This design was run with a modified .lib file in place of the original IHP SG13G2 PDK's. Gate delays, capacitances and power were changed (see the excerpt below), so these are not the results of the original IHP SG13G2. The PDK's .lef, .gds and wire RC files are unchanged.

[src/rtl/signed_sum_capture_pkg.sv]
// Shared types and helpers for the signed adder output capture stage.
// The entry record is sized by DEFAULT_WIDTH; the top's WIDTH must match it.
package signed_sum_capture_pkg;

    localparam int DEFAULT_WIDTH = 16;

    localparam logic [DEFAULT_WIDTH-1:0] SAT_POS = {1'b0, {(DEFAULT_WIDTH-1){1'b1}}};
    localparam logic [DEFAULT_WIDTH-1:0] SAT_NEG = {1'b1, {(DEFAULT_WIDTH-1){1'b0}}};

    typedef struct packed {
        logic [DEFAULT_WIDTH-1:0] data;
        logic                     ovf;
        logic                     carry;
    } entry_t;

    // Two's-complement overflow: like-signed operands producing an opposite-signed sum.
    function automatic logic ovf_detect(input logic a_msb, input logic b_msb, input logic sum_msb);
        return (a_msb == b_msb) && (sum_msb != a_msb);
    endfunction

endpackage

[src/rtl/sum_skid_fifo.sv]
// Two-entry FIFO of entry_t records with 1-bit wrapping pointers.
// Pushes while full and pops while empty are ignored.
module sum_skid_fifo
    import signed_sum_capture_pkg::*;
(
    input  logic       clk,
    input  logic       rst,
    input  logic       push,
    input  entry_t     wr_entry,
    input  logic       pop,
    output entry_t     rd_entry,
    output logic       full,
    output logic       empty,
    output logic [1:0] occupancy
);

    entry_t     mem_reg [2];
    logic       wr_ptr_reg;
    logic       rd_ptr_reg;
    logic [1:0] count_reg;
    logic       push_ok;
    logic       pop_ok;

    assign full      = (count_reg == 2'd2);
    assign empty     = (count_reg == 2'd0);
    assign occupancy = count_reg;
    assign push_ok   = push & ~full;
    assign pop_ok    = pop & ~empty;
    assign rd_entry  = mem_reg[rd_ptr_reg];

    genvar gi;
    generate
        for (gi = 0; gi < 2; gi++) begin : g_entry
            always_ff @(posedge clk or posedge rst) begin
                if (rst) begin
                    mem_reg[gi] <= '0;
                end else if (push_ok && (wr_ptr_reg == 1'(gi))) begin
                    mem_reg[gi] <= wr_entry;
                end
            end
        end
    endgenerate

    always_ff @(posedge clk or posedge rst) begin
        if (rst) begin
            wr_ptr_reg <= 1'b0;
            rd_ptr_reg <= 1'b0;
            count_reg  <= 2'd0;
        end else begin
            if (push_ok) wr_ptr_reg <= ~wr_ptr_reg;
            if (pop_ok)  rd_ptr_reg <= ~rd_ptr_reg;
            case ({push_ok, pop_ok})
                2'b10:   count_reg <= count_reg + 2'd1;
                2'b01:   count_reg <= count_reg - 2'd1;
                default: count_reg <= count_reg;
            endcase
        end
    end

endmodule

[src/rtl/signed_sum_capture.sv]
// Registered capture stage behind the signed adder: overflow detect, optional
// saturation, 2-deep output buffer and a saturating overflow-event counter.
module signed_sum_capture
    import signed_sum_capture_pkg::*;
#(
    parameter int WIDTH     = DEFAULT_WIDTH,
    parameter int CNT_WIDTH = 16
) (
    input  logic                 clk,
    input  logic                 rst,
    input  logic                 in_valid,
    output logic                 in_ready,
    input  logic                 a_msb,
    input  logic                 b_msb,
    input  logic [WIDTH-1:0]     sum,
    input  logic                 cout,
    input  logic                 sat_en,
    output logic                 out_valid,
    input  logic                 out_ready,
    output logic [WIDTH-1:0]     out_data,
    output logic                 out_ovf,
    output logic                 out_carry,
    input  logic                 cnt_clr,
    output logic [CNT_WIDTH-1:0] ovf_count
);

    logic                 ovf;
    logic                 push;
    logic                 pop;
    logic                 full;
    logic                 empty;
    logic [1:0]           unused_occupancy;
    entry_t               wr_entry;
    entry_t               head;
    logic [CNT_WIDTH-1:0] ovf_count_reg;

    assign ovf       = ovf_detect(a_msb, b_msb, sum[WIDTH-1]);
    assign in_ready  = ~full & ~rst;
    assign out_valid = ~empty;
    assign push      = in_valid & in_ready;
    assign pop       = out_valid & out_ready;

    // Saturation is resolved before storage so later sat_en changes cannot touch buffered data.
    always_comb begin
        wr_entry.data  = sum;
        if (sat_en && ovf) begin
            wr_entry.data = a_msb ? SAT_NEG : SAT_POS;
        end
        wr_entry.ovf   = ovf;
        wr_entry.carry = cout;
    end

    sum_skid_fifo u_fifo (
        .clk       (clk),
        .rst       (rst),
        .push      (push),
        .wr_entry  (wr_entry),
        .pop       (pop),
        .rd_entry  (head),
        .full      (full),
        .empty     (empty),
        .occupancy (unused_occupancy)
    );

    assign out_data  = out_valid ? head.data  : '0;
    assign out_ovf   = out_valid ? head.ovf   : 1'b0;
    assign out_carry = out_valid ? head.carry : 1'b0;

    // Clear has priority over a same-cycle overflow increment.
    always_ff @(posedge clk or posedge rst) begin
        if (rst) begin
            ovf_count_reg <= '0;
        end else if (cnt_clr) begin
            ovf_count_reg <= '0;
        end else if (push && ovf && !(&ovf_count_reg)) begin
            ovf_count_reg <= ovf_count_reg + CNT_WIDTH'(1);
        end
    end

    assign ovf_count = ovf_count_reg;

endmodule

[config.mk]
export PLATFORM = ihp-sg13g2
export DESIGN_NAME = signed_sum_capture
export DESIGN_NICKNAME = d
export VERILOG_FILES = /design/src/rtl/signed_sum_capture_pkg.sv /design/src/rtl/sum_skid_fifo.sv /design/src/rtl/signed_sum_capture.sv
export SDC_FILE = /design/constraint.sdc
export NUM_CORES = 1
export LEC_CHECK = 0
export BUFFER_PORTS_ARGS = -buffer_cell sg13g2_buf_2
export CORE_MARGIN = 20
export CORE_UTILIZATION = 60
export DETAILED_ROUTE_END_ITERATION = 10
export LIB_FILES = /design/modified/sg13g2_stdcell_typ_1p20V_25C.lib
export PLACE_DENSITY = 0.87
export SKIP_CTS_REPAIR_TIMING = 1
export SYNTH_ARGS = -nofsm -noshare
export SYNTH_HDL_FRONTEND = slang
export SYNTH_HIERARCHICAL = 1
export SYNTH_SLANG_ARGS = --single-unit
export TNS_END_PERCENT = 50
[constraint.sdc]
create_clock -name clk -period 2.1 [get_ports clk]
set_input_delay 0.105 -clock clk [delete_from_list [all_inputs] [get_ports clk]]
set_output_delay 0.105 -clock clk [all_outputs]
set_load 0.005 [all_outputs]
[ihp-sg13g2_excerpts/config.mk]
# From ihp-sg13g2/config.mk (excerpt)
# The design's config.mk overrides what is set with ?=.
export DONT_USE_CELLS += \
sg13g2_lgcp_1 \
sg13g2_sighold \
sg13g2_slgcp_1 \
sg13g2_dfrbp_2
export CORE_MARGIN ?= 17.5
export PLACE_DENSITY ?= 0.65
export MIN_ROUTING_LAYER    ?= Metal2
export MAX_ROUTING_LAYER    ?= Metal5
[ihp-sg13g2_excerpts/tech.lef]
# From ihp-sg13g2/lef/sg13g2_tech.lef (excerpt)
LAYER Metal2
  TYPE ROUTING ;
  DIRECTION VERTICAL ;
  PITCH 0.48 ;
  WIDTH 0.20 ;
END Metal2
LAYER Metal3
  TYPE ROUTING ;
  DIRECTION HORIZONTAL ;
  PITCH 0.42 ;
  WIDTH 0.20 ;
END Metal3
LAYER Metal4
  TYPE ROUTING ;
  DIRECTION VERTICAL ;
  PITCH 0.48 ;
  WIDTH 0.20 ;
END Metal4
LAYER Metal5
  TYPE ROUTING ;
  DIRECTION HORIZONTAL ;
  PITCH 0.42 ;
  WIDTH 0.20 ;
END Metal5
# From ihp-sg13g2/lef/sg13g2_stdcell.lef (excerpt)
SITE CoreSite
  CLASS CORE ;
  SIZE 0.48 BY 3.78 ;
END CoreSite
[ihp-sg13g2_excerpts/setRC.tcl]
# From ihp-sg13g2/setRC.tcl (excerpt)
# Resistance in kohm and capacitance in pF, per um of wire. Final timing uses extracted values instead.
set_layer_rc -layer Metal2 -resistance 2.53519E-03 -capacitance 1.69121E-04
set_layer_rc -layer Metal3 -resistance 1.54329E-03 -capacitance 1.82832E-04
set_layer_rc -layer Metal4 -resistance 6.31424E-04 -capacitance 1.66454E-04
set_layer_rc -layer Metal5 -resistance 6.84051E-04 -capacitance 8.57431E-05
set_wire_rc -signal -resistance 2.07259E-03 -capacitance 1.73072E-04
set_wire_rc -clock -resistance 2.48603E-03 -capacitance 1.44812E-04
[ihp-sg13g2_excerpts/modified/cells.lib]
/* modified .lib: these are not the original PDK's values */
/* Excerpt of the modified library that the flow read. It holds, for a selection of cell families,
   the type with the most total area after synthesis (run 1). Some cells of the worst setup path
   after layout (run 1) are included. Delay tables are given for some arcs of that path, cut to the
   rows and columns near its slews and loads. Of an arc's conditions, only those that set its delay
   on the path are kept. Further tables are examples, with their first few index points only. Other
   cells, attributes and tables are omitted. */
/* /design/modified/sg13g2_stdcell_typ_1p20V_25C.lib (modified) */
library (sg13g2_stdcell_typ_1p20V_25C) {
  delay_model : table_lookup;
  capacitive_load_unit (1,pf);
  leakage_power_unit : "1pW";
  time_unit : "1ns";
  voltage_unit : "1V";
  nom_voltage : 1.2;
  power_lut_template (POWER_7x7ds1) {
    variable_1 : input_transition_time;
    variable_2 : total_output_net_capacitance;
  }
  lu_table_template (TIMING_DELAY_7x7ds1) {
    variable_1 : input_net_transition;
    variable_2 : total_output_net_capacitance;
  }
  power_lut_template (passive_POWER_7x1ds1) {
    variable_1 : input_transition_time;
  }
  cell (sg13g2_a21o_1) {
    area : 12.7008;
    cell_leakage_power : 161.462;
    pin (X) {
      direction : "output";
      function : "((A1*A2)+B1)";
      timing () {
        related_pin : "A1";
        timing_sense : positive_unate;
        timing_type : combinational;
        cell_rise (TIMING_DELAY_7x7ds1) {
          index_1 ("0.0186, 0.0966");
          index_2 ("0.001, 0.0234, 0.039");
          values ( \
            "0.0436151, 0.0817884, 0.105555", \
            "0.0629872, 0.101228, 0.124984" \
          );
        }
      }
    }
    pin (A1) {
      direction : "input";
      capacitance : 0.00198383;
    }
    pin (A2) {
      direction : "input";
      capacitance : 0.00204936;
    }
    pin (B1) {
      direction : "input";
      capacitance : 0.00192109;
    }
  }
  cell (sg13g2_and4_1) {
    area : 14.5152;
    cell_leakage_power : 233.94;
    pin (X) {
      direction : "output";
      function : "(A*B*C*D)";
      timing () {
        related_pin : "A";
        timing_sense : positive_unate;
        timing_type : combinational;
        cell_rise (TIMING_DELAY_7x7ds1) {
          index_1 ("0.0186, 0.0966");
          index_2 ("0.001, 0.0234, 0.039");
          values ( \
            "0.0591672, 0.102258, 0.125953", \
            "0.0748072, 0.118255, 0.141908" \
          );
        }
      }
    }
    pin (A) {
      direction : "input";
      capacitance : 0.0020143;
    }
    pin (B) {
      direction : "input";
      capacitance : 0.00212142;
    }
    pin (C) {
      direction : "input";
      capacitance : 0.00211751;
    }
    pin (D) {
      direction : "input";
      capacitance : 0.00212428;
    }
  }
  cell (sg13g2_buf_1) {
    area : 7.2576;
    cell_leakage_power : 126.865;
    pin (X) {
      direction : "output";
      function : "A";
      timing () {
        related_pin : "A";
        timing_sense : positive_unate;
        timing_type : combinational;
        cell_rise (TIMING_DELAY_7x7ds1) {
          index_1 ("0.0186, 0.0966");
          index_2 ("0.001, 0.0234, 0.039, 0.0648");
          values ( \
            "0.0347906, 0.0807205, 0.111224, 0.161573", \
            "0.058082, 0.10446, 0.135012, 0.185283" \
          );
        }
      }
    }
    pin (A) {
      direction : "input";
      capacitance : 0.00176544;
    }
  }
  cell (sg13g2_dfrbpq_1) {
    area : 48.9888;
    cell_leakage_power : 781.089;
    pin (Q) {
      direction : "output";
      function : "IQ";
      timing () {
        related_pin : "CLK";
        timing_sense : non_unate;
        timing_type : rising_edge;
        cell_rise (TIMING_DELAY_7x7ds1) {
          index_1 ("0.0186, 0.0966");
          index_2 ("0.001, 0.0234, 0.039, 0.0648");
          values ( \
            "0.121923, 0.172814, 0.2066, 0.262659", \
            "0.151229, 0.202568, 0.236445, 0.292224" \
          );
        }
      }
    }
    pin (CLK) {
      direction : "input";
      capacitance : 0.00243732;
      internal_power () {
        rise_power (passive_POWER_7x1ds1) {
          index_1 ("0.0186, 0.0966, 0.174");
          values ( \
            "0.0213203, 0.0205748, 0.0206257" \
          );
        }
      }
    }
    pin (D) {
      direction : "input";
      capacitance : 0.00124927;
    }
    pin (RESET_B) {
      direction : "input";
      capacitance : 0.00447626;
    }
    ff (IQ,IQN) {
      clear : "RESET_B'";
      clocked_on : "CLK";
      next_state : "D";
    }
  }
  cell (sg13g2_inv_1) {
    area : 5.4432;
    cell_leakage_power : 108.366;
    pin (Y) {
      direction : "output";
      function : "!(A)";
    }
    pin (A) {
      direction : "input";
      capacitance : 0.00283878;
    }
  }
  cell (sg13g2_inv_2) {
    area : 7.2576;
    pin (Y) {
      direction : "output";
      function : "!(A)";
      timing () {
        related_pin : "A";
        timing_sense : negative_unate;
        timing_type : combinational;
        cell_fall (TIMING_DELAY_7x7ds1) {
          index_1 ("0.0186, 0.0966");
          index_2 ("0.001, 0.0468, 0.078");
          values ( \
            "0.00899746, 0.0372668, 0.0552011", \
            "0.0177934, 0.0609695, 0.0806208" \
          );
        }
      }
    }
    pin (A) {
      direction : "input";
      capacitance : 0.00561813;
    }
  }
  cell (sg13g2_mux2_1) {
    area : 18.144;
    cell_leakage_power : 317.777;
    pin (X) {
      direction : "output";
      function : "(!S*A0)+(S*A1)";
      internal_power () {
        related_pin : "S";
        rise_power (POWER_7x7ds1) {
          index_1 ("0.0186, 0.0966");
          index_2 ("0.001, 0.0234");
          values ( \
            "0.0131613, 0.0137132", \
            "0.0130289, 0.0135528" \
          );
        }
      }
    }
    pin (A0) {
      direction : "input";
      capacitance : 0.00183516;
    }
    pin (A1) {
      direction : "input";
      capacitance : 0.00190384;
    }
    pin (S) {
      direction : "input";
      capacitance : 0.0033332;
    }
  }
  cell (sg13g2_mux2_2) {
    area : 19.9584;
    pin (X) {
      direction : "output";
      function : "(!S*A0)+(S*A1)";
      timing () {
        related_pin : "S";
        timing_sense : negative_unate;
        timing_type : combinational;
        when : "(A0 * !A1)";
        cell_fall (TIMING_DELAY_7x7ds1) {
          index_1 ("0.0186, 0.0966");
          index_2 ("0.001, 0.0468");
          values ( \
            "0.116771, 0.174144", \
            "0.141121, 0.198679" \
          );
        }
      }
    }
    pin (A0) {
      direction : "input";
      capacitance : 0.00182957;
    }
    pin (A1) {
      direction : "input";
      capacitance : 0.00189768;
    }
    pin (S) {
      direction : "input";
      capacitance : 0.00332784;
    }
  }
  cell (sg13g2_nand2b_2) {
    area : 14.5152;
    pin (Y) {
      direction : "output";
      function : "!(!A_N*B)";
      timing () {
        related_pin : "A_N";
        timing_sense : positive_unate;
        timing_type : combinational;
        cell_rise (TIMING_DELAY_7x7ds1) {
          index_1 ("0.0186, 0.0966");
          index_2 ("0.001, 0.0468");
          values ( \
            "0.0536413, 0.107622", \
            "0.0847781, 0.139255" \
          );
        }
      }
    }
    pin (A_N) {
      direction : "input";
      capacitance : 0.00184773;
    }
    pin (B) {
      direction : "input";
      capacitance : 0.00471715;
    }
  }
  cell (sg13g2_nand3_1) {
    area : 9.072;
    cell_leakage_power : 87.1848;
    pin (Y) {
      direction : "output";
      function : "!(A*B*C)";
    }
    pin (A) {
      direction : "input";
      capacitance : 0.00241901;
    }
    pin (B) {
      direction : "input";
      capacitance : 0.00252797;
    }
    pin (C) {
      direction : "input";
      capacitance : 0.0025025;
    }
  }
  cell (sg13g2_nor2_2) {
    area : 10.8864;
    pin (Y) {
      direction : "output";
      function : "!(A+B)";
      timing () {
        related_pin : "A";
        timing_sense : negative_unate;
        timing_type : combinational;
        cell_rise (TIMING_DELAY_7x7ds1) {
          index_1 ("0.0186, 0.0966");
          index_2 ("0.001, 0.0234");
          values ( \
            "0.0236368, 0.0637218", \
            "0.0376369, 0.0821388" \
          );
        }
      }
    }
    pin (A) {
      direction : "input";
      capacitance : 0.00586135;
    }
    pin (B) {
      direction : "input";
      capacitance : 0.00566036;
    }
  }
  cell (sg13g2_nor2b_1) {
    area : 9.072;
    cell_leakage_power : 213.623;
    pin (Y) {
      direction : "output";
      function : "!(A+!B_N)";
      internal_power () {
        related_pin : "B_N";
        rise_power (POWER_7x7ds1) {
          index_1 ("0.0186, 0.0966, 0.174");
          index_2 ("0.001, 0.0234");
          values ( \
            "0.00519535, 0.00539451", \
            "0.00507672, 0.00533164", \
            "0.00503701, 0.00527115" \
          );
        }
      }
    }
    pin (A) {
      direction : "input";
      capacitance : 0.00295271;
    }
    pin (B_N) {
      direction : "input";
      capacitance : 0.00228859;
    }
  }
  cell (sg13g2_nor3_2) {
    area : 16.3296;
    pin (Y) {
      direction : "output";
      function : "!(A+B+C)";
      timing () {
        related_pin : "B";
        timing_sense : negative_unate;
        timing_type : combinational;
        cell_rise (TIMING_DELAY_7x7ds1) {
          index_1 ("0.0186, 0.0966");
          index_2 ("0.001, 0.0468");
          values ( \
            "0.0388185, 0.161637", \
            "0.0535462, 0.179093" \
          );
        }
      }
    }
    pin (A) {
      direction : "input";
      capacitance : 0.00581729;
    }
    pin (B) {
      direction : "input";
      capacitance : 0.00580932;
    }
    pin (C) {
      direction : "input";
      capacitance : 0.00562757;
    }
  }
  cell (sg13g2_o21ai_1) {
    area : 9.072;
    cell_leakage_power : 141.837;
    pin (Y) {
      direction : "output";
      function : "!((A1+A2)*B1)";
      timing () {
        related_pin : "A1";
        timing_sense : negative_unate;
        timing_type : combinational;
        cell_rise (TIMING_DELAY_7x7ds1) {
          index_1 ("0.0186, 0.0966");
          index_2 ("0.001, 0.0234, 0.039");
          values ( \
            "0.043447, 0.145358, 0.21514", \
            "0.0619764, 0.166421, 0.236387" \
          );
        }
      }
    }
    pin (A1) {
      direction : "input";
      capacitance : 0.00333783;
    }
    pin (A2) {
      direction : "input";
      capacitance : 0.00330719;
    }
    pin (B1) {
      direction : "input";
      capacitance : 0.00317753;
    }
  }
  cell (sg13g2_xnor2_1) {
    area : 14.5152;
    cell_leakage_power : 249.302;
    pin (Y) {
      direction : "output";
      function : "!(A^B)";
      timing () {
        related_pin : "A";
        timing_sense : non_unate;
        timing_type : combinational;
        cell_rise (TIMING_DELAY_7x7ds1) {
          index_1 ("0.0186, 0.0966, 0.174");
          index_2 ("0.001, 0.0234, 0.039");
          values ( \
            "0.0397092, 0.136083, 0.201733", \
            "0.0598146, 0.159566, 0.225482", \
            "0.0723045, 0.179848, 0.246333" \
          );
        }
      }
    }
    pin (A) {
      direction : "input";
      capacitance : 0.00371038;
    }
    pin (B) {
      direction : "input";
      capacitance : 0.00335828;
    }
  }
}
Results with the modified .lib:
## Cells and area after synthesis (run 1), for the excerpt's cell types

Instances and area:

| cell type | number | area of all instances (sq um) |
|---|---|---|
| dfrbpq_1 | 56 | 2743.4 |
| mux2_1 | 56 | 1016.1 |
| nor2b_1 | 29 | 263.1 |
| a21o_1 | 18 | 228.6 |
| mux2_2 | 8 | 159.7 |
| buf_1 | 12 | 87.1 |
| and4_1 | 5 | 72.6 |
| nand3_1 | 8 | 72.6 |
| inv_1 | 11 | 59.9 |
| xnor2_1 | 3 | 43.5 |
| o21ai_1 | 2 | 18.1 |
| nor3_2 | 1 | 16.3 |
| nand2b_2 | 1 | 14.5 |
| nor2_2 | 1 | 10.9 |
| inv_2 | 1 | 7.3 |
| other types (15) | 58 | 558.8 |
| total | 270 | 5372.4 |

## Slew, load and delay along the final worst setup path (run 1)

Extracted parasitics: loads include the wires, and delays are computed at the effective capacitance, not at the whole load.

- Path kind: register to register
- Launch clock arrival: 0.1449 ns

Arcs:

| cell type | timing arc | edges | wire delay to the input (ns) | input transition (ns) | load capacitance (pF) | arc delay (ns) | arrival at the output (ns) |
|---|---|---|---|---|---|---|---|
| dfrbpq_1 | CLK to Q | rise to rise | 0.0000 | 0.0301 | 0.0258 | 0.1823 | 0.3271 |
| nand2b_2 | A_N to Y | rise to rise | 0.0003 | 0.0862 | 0.0169 | 0.0994 | 0.4268 |
| inv_2 | A to Y | rise to fall | 0.0002 | 0.0407 | 0.0121 | 0.0193 | 0.4464 |
| nor2_2 | A to Y | fall to rise | 0.0000 | 0.0142 | 0.0065 | 0.0326 | 0.4790 |
| nand2_1 | B to Y | rise to fall | 0.0000 | 0.0269 | 0.0201 | 0.0934 | 0.5724 |
| inv_1 | A to Y | fall to rise | 0.0001 | 0.0964 | 0.0297 | 0.0754 | 0.6478 |
| inv_1 | A to Y | rise to fall | 0.0004 | 0.0683 | 0.0063 | 0.0253 | 0.6735 |
| nor3_2 | B to Y | fall to rise | 0.0000 | 0.0175 | 0.0158 | 0.0783 | 0.7519 |
| buf_1 | A to X | rise to rise | 0.0002 | 0.0779 | 0.0274 | 0.1064 | 0.8584 |
| buf_1 | A to X | rise to rise | 0.0002 | 0.0824 | 0.0282 | 0.1093 | 0.9680 |
| mux2_2 | S to X | rise to fall | 0.0002 | 0.0846 | 0.0027 | 0.1395 | 1.1076 |

- Arrival: 1.1076 ns
- Required time: 2.1598 ns
- Slack: 1.0522 ns

Results with the modified .lib:
==> flow_metrics.env, run 1 <==
export IMPL_largest_reg_flops=36
export IMPL_tap_cell_count=0
export IMPL_pre_cts_slack_ns=1.058
export IMPL_layout_area_overhead_vs_synth_pct=13.00
export IMPL_place_area_sq_um=5940
export IMPL_status="complete, no violations"
export IMPL_cts_tree="done"
export IMPL_cp_data_required_time_ns=2.16
export IMPL_dr_first_iter_drc_count=98
export IMPL_worst_setup_path_start_kind="flop"
export IMPL_grt_start_max_net_pins=9
export IMPL_cp_data_arrival_time_ns=1.11
export IMPL_r2r_setup_slack_ns=1.05
export IMPL_dr_wl_metal3_um=3767
export IMPL_cts_inserted_buffers=9
export IMPL_rr_endpoint="u_fifo/mem_reg[34]"
export IMPL_hp_start="cout"
export IMPL_worstMarginPinSlew_ns=0.2493
export IMPL_crit_path_max_fanout=8
export IMPL_post_drt_via_cell_ratio=6.159
export IMPL_timing_final_hold_violations=0
export IMPL_setup_slack_ns=1.052
export IMPL_detail_route_first_pass_iterations=4
export IMPL_setup_violations_final=0
export IMPL_setup_repair_after_global_routing_missed_its_margin="false"
export IMPL_hold_path_end="u_fifo/mem_reg[0]"
export IMPL_min_path_cells=2
export IMPL_final_fill_count=365
export IMPL_powerDensity_nw_per_um2=913.9
export IMPL_die_y_um=134.6
export IMPL_gpl_final_weighted_congestion=0.4809
export IMPL_wl_metal2_um=5014
export IMPL_worst_setup_path_type="reg -> reg"
export IMPL_wl_um=9042
export IMPL_dp_cells=337
export IMPL_finalNonFillerCells=346
export IMPL_fmax_mhz=954.4
export IMPL_min_period_ns=1.048
export IMPL_wire_per_inst_um=26.13
export IMPL_r2r_start="u_fifo/occupancy[0]"
export IMPL_final_antenna_net_count=0
export IMPL_port_buffer_count=60
export IMPL_setup_tns_ns=0
export IMPL_post_synth_cell_area_avg_sq_um=19.90
export IMPL_num_vias=2131
export IMPL_worst_r2r_cell_count=10
export IMPL_synth_fp_nets=295
export IMPL_insertion_delay_ns=0.15
export IMPL_fp_row_count=24
export IMPL_yosysSeqAreaShare_pct=51.06
export IMPL_fin_nets=373
export IMPL_clk_pin_slew_ns=0.03
export IMPL_endpoint_kind="flop"
export IMPL_total_of_flip_flops_plus_latches_after_synthesis=56
export IMPL_width_of_the_chip_um=134.6
export IMPL_die_area_sq_um=18120
export IMPL_synth_cells=270
export IMPL_min_path_type="in -> reg"
export IMPL_pins_over_their_fanout_limit=0
export IMPL_drv_max_cap_violation_count=0
export IMPL_antenna_found_initial=0
export IMPL_clock_sink_count=56
export IMPL_clockRootBuffer="sg13g2_buf_4"
export IMPL_final_setup_skew_ns=0.003361
export IMPL_vdd_drop_max_mv=7.505
export IMPL_layout_worst_path_cycle_share_pct=49.90
export IMPL_final_cell_area_excluding_filler_cells_sq_um=6071
export IMPL_core_area_sq_um=8535
export IMPL_start_util_pct=62.95
export IMPL_fraction_of_layout_instances_using_a_drive_strength_above_1_pct=23.70
export IMPL_max_slew_margin_pct=90.06
export IMPL_dp_final_hpwl_um=7251
export IMPL_synth_cell_area_sq_um=5372
export IMPL_ys_warn_count=4
export IMPL_diodes=0
export IMPL_wire_length_of_the_first_global_routing_pass_um=14160
export IMPL_floorplan_io_pins=61
export IMPL_h_tree_depth=3
export IMPL_ctsLongestPathBuffers=2
export IMPL_gr_total_overflow=0
export IMPL_first_global_vias=2179
export IMPL_grt_usage_pct=7.057
export IMPL_metal4WireLength_um=247
export IMPL_drc=0
export IMPL_maxSlewViolCount=0
export IMPL_leakage_component_of_the_power_nw=218.2
export IMPL_synthDistinctLibCells=30
export IMPL_final_util_pct=71.13
==> final cells by class <==
type | instances | area [sq um] | share of cell area (%)
inverter | 12 | 67.13 | 1.106
timing repair buffer | 83 | 711.2 | 11.72
clock buffer | 9 | 130.6 | 2.152
sequential | 56 | 2743 | 45.19
multi-input combinational | 186 | 2419 | 39.84
==> per-stage QoR <==
stage	total power, mW	hold slack [ns]
after floorplan	4.814	0.2005
after global placement	5.140	0.2110
after detailed placement	5.168	0.2168
after CTS	5.574	0.09725
after global routing	5.693	0.09088
final	5.548	0.09981
==> cell families (layout without fill, tap and decap cells) <==
kind of cell / count (synthesis) / count (layout) / synth area share, %
buffers and inverters: 28 / 104 / 3.918
muxes: 64 / 64 / 21.88
DFF: 56 / 56 / 51.06
xor gates and xnor gates: 3 / 3 / 0.8105
and+or+nand+nor: 88 / 88 / 15.74
AOI/OAI and AO/OA: 31 / 31 / 6.585
==> cells in the mapped netlist, drive strengths merged <==
cell type  number  share of area [%]
mux2           64                 22
nor3            4               0.81
xnor2           3               0.81
nand2b          3               0.61
nand3b          2               0.47
a21o           18                4.3
a22oi           1               0.20
inv            12                1.2
and2            5               0.84
nor4            1               0.41
nor2b          29                4.9
and3            4               0.95
nand2           5               0.68
nor2           17                2.4
dfrbpq         56                 51
and4            5                1.4
o21ai           2               0.34
nand4           5                1.0
nand3           8                1.4
a221oi          1               0.27
buf            16                2.7
a21oi           9                1.5
==> worst max-delay path by stage <==
stage / startpoint / end / slack [ns]
3_3_place_gp: u_fifo/occupancy[0] / u_fifo/mem_reg[22] / 1.11
4_1_cts: u_fifo/occupancy[0] / u_fifo/mem_reg[21] / 1.06
2_1_floorplan: u_fifo/occupancy[0] / u_fifo/mem_reg[23] / 1.21
5_1_grt: u_fifo/occupancy[0] / u_fifo/mem_reg[22] / 0.96
3_5_place_dp: u_fifo/occupancy[0] / u_fifo/mem_reg[34] / 1.06
6_report: u_fifo/occupancy[0] / u_fifo/mem_reg[34] / 1.05
==> metal layers <==
| layer | vias up | track usage [%] | share of wire (%) |
|---|---|---|---|
| Metal5 | - | 0.04030 | 0.14 |
| Metal2 | 940 | 18.72 | 55 |
| Metal1 | 1132 | - | - |
| Metal3 | 57 | 10.45 | 42 |
| Metal4 | 2 | 0.07930 | 2.7 |
==> power by group <==
group          switching, mW  total, mW  internal [mW]
clock                  0.196      0.420          0.224
combinational          0.308       1.23          0.919
sequential             0.119       3.90           3.78
==> critical path: stages, from the launching register on <==
cell and delay [ns]:
sg13g2_dfrbpq_1 0.18, sg13g2_nand2b_2 0.10, sg13g2_inv_2 0.02, sg13g2_nor2_2 0.03
sg13g2_nand2_1 0.09, sg13g2_inv_1 0.08, sg13g2_inv_1 0.03, sg13g2_nor3_2 0.08
sg13g2_buf_1 0.11, sg13g2_buf_1 0.11, sg13g2_mux2_2 0.14
==> cell usage in the layout, fill, tap and decap left out, types with 8 or more instances in the layout <==
cell / Yosys / routed
sg13g2_nand3_1: 8 / 8
sg13g2_buf_2: 2 / 60
sg13g2_nor2b_1: 29 / 29
sg13g2_buf_4: 1 / 9
sg13g2_buf_1: 12 / 23
sg13g2_a21o_1: 18 / 18
sg13g2_mux2_1: 56 / 56
sg13g2_mux2_2: 8 / 8
sg13g2_inv_1: 11 / 11
sg13g2_nor2_1: 16 / 16
sg13g2_a21oi_1: 9 / 9
sg13g2_dfrbpq_1: 56 / 56
(Power assumes the default switching activity.)
==> run 2, diff against run 1 <==
CORE_UTILIZATION = 50   (was 60)
PLACE_DENSITY = 0.77   (was 0.87)
clock period = 0.95 ns   (was 2.1 ns; I/O delays follow)
Results with the modified .lib:
==> flow_metrics.env, run 2 (synthesized netlist as in run 1, its figures left out) <==
export IMPL_cts_tree="done"
export IMPL_tap_cell_count=0
export IMPL_layout_worst_path_cycle_share_pct=92.22
export IMPL_max_slew_margin_pct=92.59
export IMPL_setup_violations_final=0
export IMPL_core_area_sq_um=10140
export IMPL_fin_hold_ws_ns=0.03999
export IMPL_setup_repair_after_global_routing_missed_its_margin="false"
export IMPL_start_util_pct=52.97
export IMPL_num_vias=2132
export IMPL_die_y_um=143.7
export IMPL_dp_cells=344
export IMPL_dr_first_iter_drc_count=106
export IMPL_timing_final_hold_violations=0
export IMPL_dr_wl_metal3_um=3895
export IMPL_min_path_cells=2
export IMPL_powerDensity_nw_per_um2=2009
export IMPL_diodes=0
export IMPL_fp_row_count=26
export IMPL_final_util_pct=60.43
export IMPL_gr_total_overflow=0
export IMPL_final_antenna_net_count=0
export IMPL_leakage_component_of_the_power_nw=306.9
export IMPL_maxSlewViolCount=0
export IMPL_dp_final_hpwl_um=7587
export IMPL_commonest_non_fill_non_tap_cell_in_the_layout="sg13g2_buf_2"
export IMPL_finalNonFillerCells=353
export IMPL_status="complete, no violations"
export IMPL_metal4WireLength_um=98
export IMPL_layout_area_overhead_vs_synth_pct=14.08
export IMPL_clock_sink_count=56
export IMPL_grt_start_max_net_pins=9
export IMPL_h_tree_depth=3
export IMPL_fmax_mhz=1141
export IMPL_layout_common_cells="sg13g2_buf_2 (64), sg13g2_mux2_1 (56), sg13g2_dfrbpq_1 (56)"
export IMPL_fin_nets=380
export IMPL_place_area_sq_um=5998
export IMPL_final_setup_skew_ns=0.001895
export IMPL_ctsLongestPathBuffers=2
export IMPL_worstMarginPinSlew_ns=0.1857
export IMPL_antenna_found_initial=0
export IMPL_grtUsagemetal3_pct=9.445
export IMPL_cp_data_arrival_time_ns=0.93
export IMPL_worst_r2r_cell_count=5
export IMPL_pre_cts_slack_ns=0.05837
export IMPL_port_buffer_count=60
export IMPL_grt_most_used_layer="Metal2"
export IMPL_crit_path_max_fanout=8
export IMPL_floorplan_io_pins=61
export IMPL_min_period_ns=0.8761
export IMPL_wire_per_inst_um=27.00
export IMPL_worst_setup_path_type="reg -> reg"
export IMPL_first_global_vias=2263
export IMPL_detail_route_first_pass_iterations=4
export IMPL_fraction_of_layout_instances_using_a_drive_strength_above_1_pct=24.36
export IMPL_wl_um=9531
export IMPL_gpl_final_weighted_congestion=0.4764
export IMPL_wire_length_of_the_first_global_routing_pass_um=14850
export IMPL_cts_inserted_buffers=9
export IMPL_metal4_capacity_usage_during_global_routing_pct=0
export IMPL_setup_slack_ns=0.07391
export IMPL_endpoint_kind="flop"
export IMPL_grt_usage_pct=6.561
export IMPL_wl_metal2_um=5537
export IMPL_min_path_type="in -> reg"
export IMPL_post_drt_via_cell_ratio=6.040
export IMPL_pins_over_their_fanout_limit=0
export IMPL_die_area_sq_um=20640
export IMPL_globalRoutemetal2Util_pct=17.79
export IMPL_drv_max_cap_violation_count=0
export IMPL_width_of_the_chip_um=143.7
export IMPL_cp_data_required_time_ns=1.01
export IMPL_insertion_delay_ns=0.15
export IMPL_largest_reg_flops=36
export IMPL_post_layout_total_power_mw=12.31
export IMPL_clk_pin_slew_ns=0.03
export IMPL_clockRootBuffer="sg13g2_buf_4"
export IMPL_setup_tns_ns=0
export IMPL_worst_setup_path_start_kind="flop"
export IMPL_vdd_drop_max_mv=19.87
export IMPL_drc=0
export IMPL_final_cell_area_excluding_filler_cells_sq_um=6129
run 2: worst max-delay path: stages, from the launching register on:
cell and delay, ns:
sg13g2_dfrbpq_1 0.17, sg13g2_and4_1 0.10, sg13g2_nand3_1 0.10, sg13g2_nor4_2 0.19, sg13g2_nand4_1 0.12, sg13g2_mux2_1 0.12
run 2: path summary, 6_finish.rpt:
kind                                from                 end  slack (ns)
min in group asynchronous            rst       ovf_count[15]        0.09
min reg2reg                ovf_count[15]       ovf_count[15]        0.22
min                                 cout   u_fifo/mem_reg[0]        0.04
max reg2reg                 ovf_count[0]       ovf_count[13]        0.07
max in group asynchronous            rst  u_fifo/mem_reg[14]        0.56
max                         ovf_count[0]       ovf_count[13]        0.07
run 2: area by class of cell:
type	instances	area (sq um)
Clock buffer	9	130.6
Multi-Input combinational cell	186	2419
Fill cell	522	4013
Timing Repair Buffer	90	769.3
Inverter	12	67.13
Sequential cell	56	2743
run 2: where the power goes:
part	internal [mW]	switching [mW]	total [mW]
logic	2.06	0.717	2.78
registers	8.36	0.262	8.62
clock network	0.494	0.417	0.910
total	10.9	1.40	12.3
run 2: per-layer routing:
layer | vias up | share of wire, %
Metal3 | 23 | 41
Metal4 | 0 | 1.0
Metal5 | - | 0
Metal1 | 1150 | -
Metal2 | 959 | 58
==> run 3, diff against run 2 <==
CTS_CLUSTER_SIZE = 4   (was not set)
PLACE_DENSITY = not set   (was 0.77)
PLACE_DENSITY_LB_ADDON = 0.1   (was not set)
Results with the modified .lib:
==> flow_metrics.env, run 3 (synthesized netlist as in run 1, its figures left out) <==
export IMPL_core_area_sq_um=10140
export IMPL_worst_setup_path_type="reg -> reg"
export IMPL_max_stage_delay_ns=0.17
export IMPL_antenna_found_initial=0
export IMPL_vdd_drop_max_mv=18.44
export IMPL_largest_reg_flops=36
export IMPL_final_setup_skew_ns=0.003870
export IMPL_powerDensity_nw_per_um2=2005
export IMPL_fin_hold_ws_ns=0.04006
export IMPL_maxSlewViolCount=0
export IMPL_dp_final_hpwl_um=7620
export IMPL_h_tree_depth=3
export IMPL_crit_path_max_fanout=8
export IMPL_detail_route_first_pass_iterations=4
export IMPL_first_global_vias=2342
export IMPL_port_buffer_count=60
export IMPL_wire_length_of_the_first_global_routing_pass_um=15160
export IMPL_crit_buf_inv=4
export IMPL_dr_wl_metal3_um=4120
export IMPL_finalNonFillerCells=354
export IMPL_rr_endpoint="u_fifo/mem_reg[25]"
export IMPL_worst_setup_path_start_kind="flop"
export IMPL_hold_path_end="u_fifo/mem_reg[0]"
export IMPL_seq_area_sq_um=2743
export IMPL_fraction_of_layout_instances_using_a_drive_strength_above_1_pct=23.73
export IMPL_diodes=0
export IMPL_setup_tns_ns=0
export IMPL_r2r_setup_slack_ns=0.07
export IMPL_wire_per_inst_um=27.01
export IMPL_width_of_the_chip_um=143.7
export IMPL_grt_usage_pct=6.591
export IMPL_fp_row_count=26
export IMPL_cp_data_arrival_time_ns=0.94
export IMPL_cp_data_required_time_ns=1.01
export IMPL_layout_area_overhead_vs_synth_pct=14.29
export IMPL_clock_sink_count=56
export IMPL_gr_total_overflow=0
export IMPL_post_drt_via_cell_ratio=5.946
export IMPL_status="complete, no violations"
export IMPL_path_cells="nand2b_2 > inv_2 > nor2_2 > nand2_1 > inv_1 > inv_1 > nor3_2 > buf_1 > mux2_1"
export IMPL_clk_pin_slew_ns=0.03
export IMPL_fin_nets=381
export IMPL_worst_r2r_cell_count=9
export IMPL_clockRootBuffer="sg13g2_buf_4"
export IMPL_worstMarginPinSlew_ns=0.1562
export IMPL_layout_common_cells="sg13g2_buf_2 (61), sg13g2_mux2_1 (56), sg13g2_dfrbpq_1 (56)"
export IMPL_cts_tree="done"
export IMPL_final_antenna_net_count=0
export IMPL_die_area_sq_um=20640
export IMPL_commonest_non_fill_non_tap_cell_in_the_layout="sg13g2_buf_2"
export IMPL_num_vias=2105
export IMPL_tap_cell_count=0
export IMPL_min_path_cells=2
export IMPL_cts_inserted_buffers=9
export IMPL_insertion_delay_ns=0.15
export IMPL_drc=0
export IMPL_min_period_ns=0.8814
export IMPL_wl_um=9562
export IMPL_min_path_type="in -> reg"
export IMPL_floorplan_io_pins=61
export IMPL_multi_input_area_sq_um=2419
export IMPL_timing_final_hold_violations=0
export IMPL_max_slew_margin_pct=93.77
export IMPL_fmax_mhz=1135
export IMPL_dr_first_iter_drc_count=87
export IMPL_gpl_final_weighted_congestion=0.4801
export IMPL_ctsLongestPathBuffers=2
export IMPL_setup_repair_after_global_routing_missed_its_margin="false"
export IMPL_wl_metal2_um=5292
export IMPL_start_util_pct=52.97
export IMPL_timing_critical_path_slowest_stage_cell="sg13g2_dfrbpq_1"
export IMPL_layout_worst_path_cycle_share_pct=92.78
export IMPL_endpoint_kind="flop"
export IMPL_r2r_start="u_fifo/occupancy[1]"
export IMPL_metal4WireLength_um=149
export IMPL_setup_violations_final=0
export IMPL_worst_path_most_repeated_cell="sg13g2_inv_1"
export IMPL_leakage_component_of_the_power_nw=304.9
export IMPL_die_y_um=143.7
export IMPL_grt_start_max_net_pins=9
export IMPL_critical_path_top_delay_family="buffers and inverters"
export IMPL_dp_cells=344
export IMPL_pins_over_their_fanout_limit=0
export IMPL_drv_max_cap_violation_count=0
export IMPL_final_fill_count=532
export IMPL_hp_start="cout"
## run 3: layout make-up
class / count / share of cell area, %
clock buffer: 9 / 2.128
inverter: 12 / 1.093
multi-input combinational: 186 / 39.39
sequential: 56 / 44.68
timing repair buffer: 91 / 12.71
## run 3: layer usage
metal	track usage, %	vias up	share of wire, %
Metal1	-	1156	-
Metal2	16.90	930	55
Metal3	10.24	19	43
Metal4	0	0	1.6
Metal5	0	-	0
## run 3: how the worst max path moves through the flow
stage,from,end,cells past startpoint
2_1_floorplan,u_fifo/occupancy[0],u_fifo/mem_reg[23],10
3_3_place_gp,b_msb,u_fifo/mem_reg[22],9
3_5_place_dp,u_fifo/occupancy[1],u_fifo/mem_reg[14],8
4_1_cts,u_fifo/occupancy[1],u_fifo/mem_reg[14],8
5_1_grt,u_fifo/occupancy[1],u_fifo/mem_reg[27],9
6_report,u_fifo/occupancy[1],u_fifo/mem_reg[25],9
## run 3: power breakdown
group          switching (mW)  total (mW)  internal, mW
clock network           0.434       0.928         0.494
registers               0.244        8.60          8.36
logic                   0.718        2.78          2.06
## run 3: per-stage QoR
stage	setup WS (ns)	util [%]	total power, mW	instance area [sq um]
6_report	0.06859	60.54	12.31	6140
5_1_grt	0.001227	60.54	12.68	6140
4_1_cts	0.05423	60.36	12.40	6122
3_5_place_dp	0.05324	59.07	11.49	5991
3_3_place_gp	0.09664	59.07	11.43	5991
2_1_floorplan	0.06456	-	10.64	5372
